--- src/rtl/adder.sv ---
// WIDTH-bit adder built from a ripple of 4-bit carry-lookahead groups, with a registered copy and flags.
// Optional ADDER_FLAGS_EN builds the signed-overflow and zero flags; otherwise they read 0.
module adder #(
  parameter int WIDTH = 32,
  parameter int GROUP = 4
) (
  input  logic             clk,
  input  logic             reset,
  input  logic [WIDTH-1:0] in_1,
  input  logic [WIDTH-1:0] in_2,
  input  logic             en,
  output logic [WIDTH-1:0] Sum_out,
  output logic [WIDTH-1:0] sum_q,
  output logic             carry_q,
  output logic             ovf_q,
  output logic             zero_q
);

  localparam int NGRP = WIDTH / GROUP;

  logic [WIDTH-1:0] gen_bit;
  logic [WIDTH-1:0] prop_bit;
  logic [NGRP:0]    c_grp;
  logic             carry_out;

  assign gen_bit  = in_1 & in_2;
  assign prop_bit = in_1 ^ in_2;
  assign c_grp[0] = 1'b0;

  genvar k;
  generate
    for (k = 0; k < NGRP; k++) begin : g_cla
      logic [GROUP-1:0] gg;
      logic [GROUP-1:0] pp;
      logic [GROUP-1:0] cin;
      logic             ci;
      logic             grp_g;
      logic             grp_p;

      assign gg = gen_bit[k*GROUP +: GROUP];
      assign pp = prop_bit[k*GROUP +: GROUP];
      assign ci = c_grp[k];

      // Bit carries inside the group come straight from g/p and the group carry-in.
      assign cin[0] = ci;
      assign cin[1] = gg[0] | (pp[0] & ci);
      assign cin[2] = gg[1] | (pp[1] & gg[0]) | (pp[1] & pp[0] & ci);
      assign cin[3] = gg[2] | (pp[2] & gg[1]) | (pp[2] & pp[1] & gg[0])
                    | (pp[2] & pp[1] & pp[0] & ci);

      assign grp_g = gg[3] | (pp[3] & gg[2]) | (pp[3] & pp[2] & gg[1])
                   | (pp[3] & pp[2] & pp[1] & gg[0]);
      assign grp_p = &pp;

      assign c_grp[k+1] = grp_g | (grp_p & ci);
      assign Sum_out[k*GROUP +: GROUP] = pp ^ cin;
    end
  endgenerate

  assign carry_out = c_grp[NGRP];

  always_ff @(posedge clk or posedge reset) begin
    if (reset) begin
      sum_q   <= '0;
      carry_q <= 1'b0;
    end else if (en) begin
      sum_q   <= Sum_out;
      carry_q <= carry_out;
    end
  end

`ifdef ADDER_FLAGS_EN
  logic ovf_c;
  logic zero_c;

  assign ovf_c  = (in_1[WIDTH-1] == in_2[WIDTH-1]) && (Sum_out[WIDTH-1] != in_1[WIDTH-1]);
  assign zero_c = (Sum_out == '0);

  // Zero flag resets high so it agrees with the cleared sum_q.
  always_ff @(posedge clk or posedge reset) begin
    if (reset) begin
      ovf_q  <= 1'b0;
      zero_q <= 1'b1;
    end else if (en) begin
      ovf_q  <= ovf_c;
      zero_q <= zero_c;
    end
  end
`else
  assign ovf_q  = 1'b0;
  assign zero_q = 1'b0;
`endif

endmodule

--- config.mk ---
export PLATFORM = asap7
export DESIGN_NAME = adder
export DESIGN_NICKNAME = d
export VERILOG_FILES = /design/src/rtl/adder.sv
export SDC_FILE = /design/constraint.sdc
export NUM_CORES = 1
export LEC_CHECK = 0
export CAP_MARGIN = 15
export CORE_ASPECT_RATIO = 0.8
export CORE_MARGIN = 1
export CORE_UTILIZATION = 54
export CORNER = BC
export CTS_CLUSTER_DIAMETER = 30
export CTS_CLUSTER_SIZE = 16
export DETAILED_ROUTE_END_ITERATION = 10
export DONT_BUFFER_PORTS = 1
export GPL_ROUTABILITY_DRIVEN = 0
export PLACE_DENSITY = 0.7
export REMOVE_ABC_BUFFERS = 1
export SKIP_LAST_GASP = 1
export SYNTH_ARGS = -nofsm -noshare
export SYNTH_HDL_FRONTEND = slang
export SYNTH_SLANG_ARGS = --single-unit
--- constraint.sdc ---
# times in ps, capacitances in fF
create_clock -name clk -period 420 [get_ports clk]
set_input_delay 63 -clock clk [delete_from_list [all_inputs] [get_ports clk]]
set_output_delay 63 -clock clk [all_outputs]
set_load 1 [all_outputs]
=== Word level (Yosys, flattened, before mapping) ===
Index checks and enable logic that the tools add are counted.

* Bits in registers: 33
* Input bits: 67
* Output and inout port bits: 67
* Word-level logic and storage cells: 209

* Bitwise gates (word level): 200
* Reduce and logical (&&, ||, !) cells: 7

{| class="wikitable"
|+ Operators by type and width
! operator !! number
|-
| $and 1x1->1 || 114
|-
| $or 1x1->1 || 76
|-
| $and 32x32->32 || 1
|-
| $xor 32x32->32 || 1
|-
| $xor 4x4->4 || 8
|-
| $reduce_and 4->1 || 7
|}

=== Depth between registers and ports, before layout ===
Gate-level depths: netlist of run 1.

* Depth after elaboration: 20
* Depth in mapped cells: 14
* Gate-level depth less buffers: 14

=== Worst setup path after synthesis of run 1 ===
OpenSTA, ideal clock, no wires.

* Kind: input to output
* Start point: input in_1[0]
* End point: output Sum_out[15]
* Arrival: 305.1 ps
* Setup slack: 51.9 ps
* Cell stages on the path: 12
* Buffers on the path: 0
* Path through: AND2x2 -> FAx1 -> INVx1 -> MAJx2 -> OA211x2 -> OA211x2 -> OR3x2 -> FAx1 -> INVx1 -> MAJx2 -> MAJx2 -> XOR2x2

* Word-level cells in the longest chain between the ends: 10

{| class="wikitable"
|+ Ends and longest elaborated chain
! element !! line !! text
|-
| start, declared || 9 || <nowiki>input logic [WIDTH-1:0] in_1,</nowiki>
|-
| $and 32x32->32 || 26 || <nowiki>assign gen_bit = in_1 & in_2;</nowiki>
|-
| $and 1x1->1 || 52 || <nowiki>| (pp[3] & pp[2] & pp[1] & gg[0]);</nowiki>
|-
| $or 1x1->1 || 52 ||
|-
| $and 1x1->1 || 55 || <nowiki>assign c_grp[k+1] = grp_g | (grp_p & ci);</nowiki>
|-
| $or 1x1->1 || 55 ||
|-
| $and 1x1->1 || 55 ||
|-
| $or 1x1->1 || 55 ||
|-
| $and 1x1->1 || 49 || <nowiki>| (pp[2] & pp[1] & pp[0] & ci);</nowiki>
|-
| $or 1x1->1 || 49 ||
|-
| $xor 4x4->4 || 56 || <nowiki>assign Sum_out[k*GROUP +: GROUP] = pp ^ cin;</nowiki>
|-
| end, declared || 12 || <nowiki>output logic [WIDTH-1:0] Sum_out,</nowiki>
|}

No other way between the ends.

=== Final worst setup path of run 1 ===
Ends and elaborated chain as after synthesis.

==> results of run 1 <==
[routing by layer]
metal | vias to the layer above | share of wire, % | wire [um]
M2 | 1474 | 37 | 310
M4 | 74 | 16 | 131
M5 | 0 | 7.7 | 65
M1 | 1058 | - | -
M6 | 0 | 0 | 0
M3 | 223 | 40 | 334
M7 | - | 0 | 0
[final cells by class]
cell class,count,area (um^2)
tap,58,1.69
tie,35,1.53
inverter,60,2.62
clock buffer,8,0.583
sequential,33,12.5
multi-input combinational,229,27.8
fill,397,31.5
[worst min path at each step]
| stage | end | cells past startpoint | start |
|---|---|---|---|
| floorplan | sum_q[31] | 1 | sum_q[31] |
| CTS | sum_q[19] | 1 | en |
| finish | sum_q[19] | 1 | en |
| global placement | sum_q[31] | 1 | sum_q[31] |
| detailed placement | sum_q[31] | 1 | sum_q[31] |
| global route | sum_q[19] | 1 | en |
[worst reg2reg max path: stages (launching register included)]
cell         delay, ps
DFFASRHQNx1         47
NAND2x1             10
OA31x2              25
[sequential cells by signal (all words and copies together), names as in the netlist]
register and count:
sum_q 32, carry_q 1
[cell families (layout without fill, tap and decap cells)]
family | Yosys count | count (layout) | share of synthesized area (%)
and+or+nand+nor | 78 | 78 | 16.0
AOI/OAI and AO/OA | 70 | 70 | 18.3
buffers and inverters | 69 | 68 | 7.51
xor gates and xnor gates | 51 | 51 | 18.8
DFF | 33 | 33 | 28.6
adders and majority gates | 30 | 30 | 10.5
other | 2 | 35 | 0.200
[per-stage QoR]
step                cell area [um^2]  total power [mW]  hold slack (ps)  worst slack [ps]
floorplan                       44.5             0.314             42.3              51.9
global placement                46.2             0.329             44.4              44.4
detailed placement              46.2             0.331             45.2              42.0
CTS                             46.7             0.394             27.2              42.0
global route                    46.7             0.405             26.2              34.3
finish                          46.7             0.390             27.0              42.6
[power by group]
part	total (mW)	switching, mW	internal (mW)
clock	0.0640	0.0389	0.0251
combinational	0.177	0.0807	0.0967
sequential	0.148	0.0147	0.134
[layout by cell type, fill, tap and decap left out, drive strengths merged]
master      n
AND3        5
OR2         8
AO21       16
OA31        3
FA          9
TIELO       2
TIEHI      33
AO221       1
INV        60
XOR2       34
XNOR2      17
OR3         3
NOR3        1
AO211       1
OA22        2
AOI22       1
OAI21       2
AND2       21
DFFASRHQN  33
AOI21       2
OA21       32
AO22        1
MAJ        21
NAND2      25
AND4        2
AOI221      1
BUF         8
NOR2       13
OA211       7
AO31        1
==> impl_metrics.env, run 1 <==
export IMPL_rows=29
export IMPL_cts_buffer_depth=2
export IMPL_slowest_stage="OR3x2"
export IMPL_grt_ovfl_total=0
export IMPL_final_nets=440
export IMPL_synth_cell_area_um2=43.7
export IMPL_cp_max_fo=4
export IMPL_clkLatencyLatePin_ps=36
export IMPL_cts_hold_fix_buffers=0
export IMPL_rrSetupSlack_ps=327
export IMPL_power_leakage_nw=28.4
export IMPL_start_util_pct=55.8
export IMPL_post_cts_setup_buffer_count=0
export IMPL_netlist_instances=333
export IMPL_first_pass_iters=3
export IMPL_async_flop_share_pct=100
export IMPL_n_antenna_cell=0
export IMPL_synth_largest_area_cell="DFFASRHQNx1"
export IMPL_critical_path_required_ps=357
export IMPL_place_inst=415
export IMPL_synth_most_common_cell="INVx1"
export IMPL_drive_gt1_share_pct=43.0
export IMPL_cts_made_buffers=5
export IMPL_path_clk_slew_ps=22
export IMPL_critPathLaunch="in_1[0]"
export IMPL_die_h_um=10.0
export IMPL_tns_ps=0
export IMPL_crit_chain="AND2x2 > FAx1 > INVx1 > MAJx2 > OA211x2 > OA211x2 > OR3x2 > FAx1 > INVx1 > MAJx2 > MAJx2 > XOR2x2"
export IMPL_synth_lib_cells_used_distinct=33
export IMPL_ant_nets=0
export IMPL_synth_top_area_share_pct=28.6
export IMPL_rsz0062_at_grt="no"
export IMPL_drtIter0Drc=69
export IMPL_setup_viol=0
export IMPL_fin_skew_ps=0
export IMPL_htreeDepth=2
export IMPL_max_freq_mhz=2650
export IMPL_area_growth_pct=7.01
export IMPL_io_pins=134
export IMPL_synthTopCellsByArea="DFFASRHQNx1, XOR2x2, OA21x2, MAJx2, XNOR2x2"
export IMPL_ctsResizeCount=0
export IMPL_slowest_delay_ps=27
export IMPL_ys_seq_area_share_pct=28.6
export IMPL_dp_hpwl_um=701
export IMPL_rr_worst_depth=2
export IMPL_fp_coreArea_um2=78.2
export IMPL_rr_startpoint="sum_q[30]"
export IMPL_synth_area_per_cell_um2=0.131
export IMPL_path_depth=12
export IMPL_via_count=2829
export IMPL_wl_per_cell_um=1.99
export IMPL_arrival_ps=314
export IMPL_power_density_nw_per_um2=8340
export IMPL_ys_seq_elements=33
export IMPL_tritoncts="done"
export IMPL_cts_sinks=33
export IMPL_numPortBuffers=0
export IMPL_grt_m3_usage_pct=14.5
export IMPL_status="finished clean"
export IMPL_maxSlewHeadroom_pct=32.9
export IMPL_yosysWarnings=1
export IMPL_grt_busiest_layer="M2"
export IMPL_track_usage_pct=8.41
export IMPL_path_buf_inv=2
export IMPL_cts_root_buffer="BUFx2"
export IMPL_synthFlopType="DFFASRHQNx1"
export IMPL_avgViaCountPerCell=6.69
export IMPL_r2r_end="sum_q[30]"
export IMPL_grt_pass1_vias=2754
export IMPL_die_w_um=12.1
export IMPL_crit_path_start_kind="primary input"
export IMPL_hp_class="in -> reg"
export IMPL_hold_viol=0
export IMPL_die_area_um2=121
export IMPL_slew_violations=0
export IMPL_crit_top_cell="MAJx2"
export IMPL_m4_usage_pct=5.92
export IMPL_drv_cap=0
export IMPL_grt_max_degree=35
export IMPL_ir_drop_mv=2.23
export IMPL_endpoint_kind="primary output"
export IMPL_fin_crit_ps=377
export IMPL_cp_top_family="adder cells"
export IMPL_final_core_util_pct=59.8
export IMPL_critPathCapture="Sum_out[15]"
export IMPL_grt_pass1_wl_um=1320
export IMPL_finalCritPeriodShare_pct=89.9
export IMPL_synth_commonest_cells="INVx1, DFFASRHQNx1, OA21x2, XOR2x2, NAND2x1"
export IMPL_finalNonFillerCells=423
export IMPL_use_m2_pct=18.1
export IMPL_tightest_slew_ps=215
export IMPL_wl_um=841
export IMPL_worstSetupPathType="in -> out"
export IMPL_drc=0
Power figures use the tool's default switching activity.
==> run 2: changes to the inputs <==
--- a/config.mk
+++ b/config.mk
@@ -15,6 +15,7 @@
 export DETAILED_ROUTE_END_ITERATION = 10
 export DONT_BUFFER_PORTS = 1
 export GPL_ROUTABILITY_DRIVEN = 0
+export MAX_ROUTING_LAYER = M5
 export PLACE_DENSITY = 0.7
 export REMOVE_ABC_BUFFERS = 1
 export SKIP_LAST_GASP = 1
==> run 2 against run 1 <==
Sequential share of layout area fell by 0.21 points; largest power group unchanged; via count rose by 1.1%; register-to-register slack barely moved; non-clock buffer count did not move; critical endpoint unchanged; setup slack barely moved; total power rose by 7.8%; hold slack improved by 0.39 ps.
==> impl_metrics.env, run 2 (synthesis gave the netlist of run 1 again) <==
export IMPL_rrSetupSlack_ps=327
export IMPL_final_nets=440
export IMPL_area_growth_pct=7.84
export IMPL_grt_pass1_wl_um=1320
export IMPL_dp_hpwl_um=694
export IMPL_fin_skew_ps=0
export IMPL_fin_area_um2=47.1
export IMPL_cts_made_buffers=5
export IMPL_htreeDepth=2
export IMPL_finalCritPeriodShare_pct=89.9
export IMPL_crit_path_start_kind="primary input"
export IMPL_use_m2_pct=18.5
export IMPL_drtIter0Drc=43
export IMPL_hold_slack_ps=27.3
export IMPL_hold_viol=0
export IMPL_cts_hold_fix_buffers=0
export IMPL_die_area_um2=121
export IMPL_setup_viol=0
export IMPL_rr_worst_depth=2
export IMPL_tritoncts="done"
export IMPL_avgViaCountPerCell=6.76
export IMPL_cts_sinks=33
export IMPL_wl_per_cell_um=1.98
export IMPL_cts_root_buffer="BUFx2"
export IMPL_drv_cap=0
export IMPL_largest_registers="sum_q x32, carry_q x1"
export IMPL_drive_gt1_share_pct=43.0
export IMPL_largest_register="sum_q"
export IMPL_ant_nets=0
export IMPL_cp_max_fo=4
export IMPL_fin_crit_ps=377
export IMPL_r2r_end="sum_q[30]"
export IMPL_first_pass_iters=2
export IMPL_status="finished clean"
export IMPL_min_path_cells=1
export IMPL_tns_ps=0
export IMPL_min_from="en"
export IMPL_grt_busiest_layer="M2"
export IMPL_path_clk_slew_ps=23
export IMPL_io_pins=134
export IMPL_m4_usage_pct=5.20
export IMPL_post_cts_setup_buffer_count=0
export IMPL_arrival_ps=314
export IMPL_tightest_slew_ps=220
export IMPL_post_dp_cell_area_um2=46.2
export IMPL_critical_path_required_ps=357
export IMPL_power_density_nw_per_um2=8920
export IMPL_start_util_pct=55.8
export IMPL_ctsResizeCount=0
export IMPL_endpoint_kind="primary output"
export IMPL_ir_drop_mv=2.70
export IMPL_via_count=2859
export IMPL_drc=0
export IMPL_track_usage_pct=11.0
export IMPL_fp_coreArea_um2=78.2
export IMPL_slew_violations=0
export IMPL_rsz0062_at_grt="no"
export IMPL_worstSetupPathType="in -> out"
export IMPL_maxSlewHeadroom_pct=31.2
export IMPL_clkLatencyLatePin_ps=37
export IMPL_n_antenna_cell=0
export IMPL_hp_class="in -> reg"
export IMPL_final_common_cell="INVx1"
export IMPL_grt_ovfl_total=0
export IMPL_hold_path_end="sum_q[19]"
export IMPL_rows=29
export IMPL_largest_reg_flops=32
export IMPL_layout_common_cells="INVx1, DFFASRHQNx1, TIEHIx1, XOR2x2, OA21x2"
export IMPL_grt_max_degree=35
export IMPL_wl_um=839
export IMPL_grt_pass1_vias=2773
export IMPL_rr_startpoint="sum_q[30]"
export IMPL_max_freq_mhz=2650
export IMPL_cts_buffer_depth=2
export IMPL_die_h_um=10.0
export IMPL_die_w_um=12.1
export IMPL_numPortBuffers=0
export IMPL_power_leakage_nw=28.8
export IMPL_grt_m3_usage_pct=14.4
run 2: changes by cell type in the layout (fill, tap and decap cells not counted):
cell | before | now
BUFx2 | 8 | 5
BUFx12 | 0 | 1
BUFx8 | 0 | 2
run 2: routing by layer:
layer | routed length, um | vias up
M7 | 0 | -
M6 | 0 | 0
M5 | 77 | 0
M4 | 110 | 74
M3 | 324 | 224
M2 | 327 | 1504
M1 | - | 1057
run 2: how the worst max path moves through the flow:
stage | from | end | slack, ps | cells past startpoint
final | in_1[0] | Sum_out[15] | 43 | 12
after global routing | in_1[0] | Sum_out[15] | 35 | 12
after CTS | in_1[0] | Sum_out[15] | 43 | 12
after detailed placement | in_1[0] | Sum_out[15] | 43 | 12
after global placement | in_1[0] | Sum_out[15] | 44 | 12
after floorplan | in_1[0] | Sum_out[15] | 52 | 12
run 2: cell type report:
class	instances	area, um^2
fill	436	31.1
multi-input combinational	229	27.8
sequential	33	12.5
inverter	60	2.62
tap	58	1.69
tie	35	1.53
clock buffer	8	0.948
run 2: power breakdown:
group | leakage, nW | internal, mW | switching, mW
sequential | 3.98 | 0.134 | 0.0147
combinational | 24.1 | 0.0967 | 0.0806
clock | 0.750 | 0.0533 | 0.0414
run 2: metrics by stage:
step	total power [mW]	instances	utilization (%)	worst slack [ps]
finish	0.420	423	60.2	42.6
global route	0.436	423	60.2	34.9
CTS	0.424	423	60.2	42.8
detailed placement	0.331	415	59.0	42.7
global placement	0.329	415	59.0	44.4
floorplan	0.314	357	-	51.9
run 2: critical path: stages:
cell	delay (ps)
AND2x2	14
FAx1	24
INVx1	12
MAJx2	22
OA211x2	27
OA211x2	24
OR3x2	27
FAx1	22
INVx1	11
MAJx2	21
MAJx2	20
XOR2x2	26
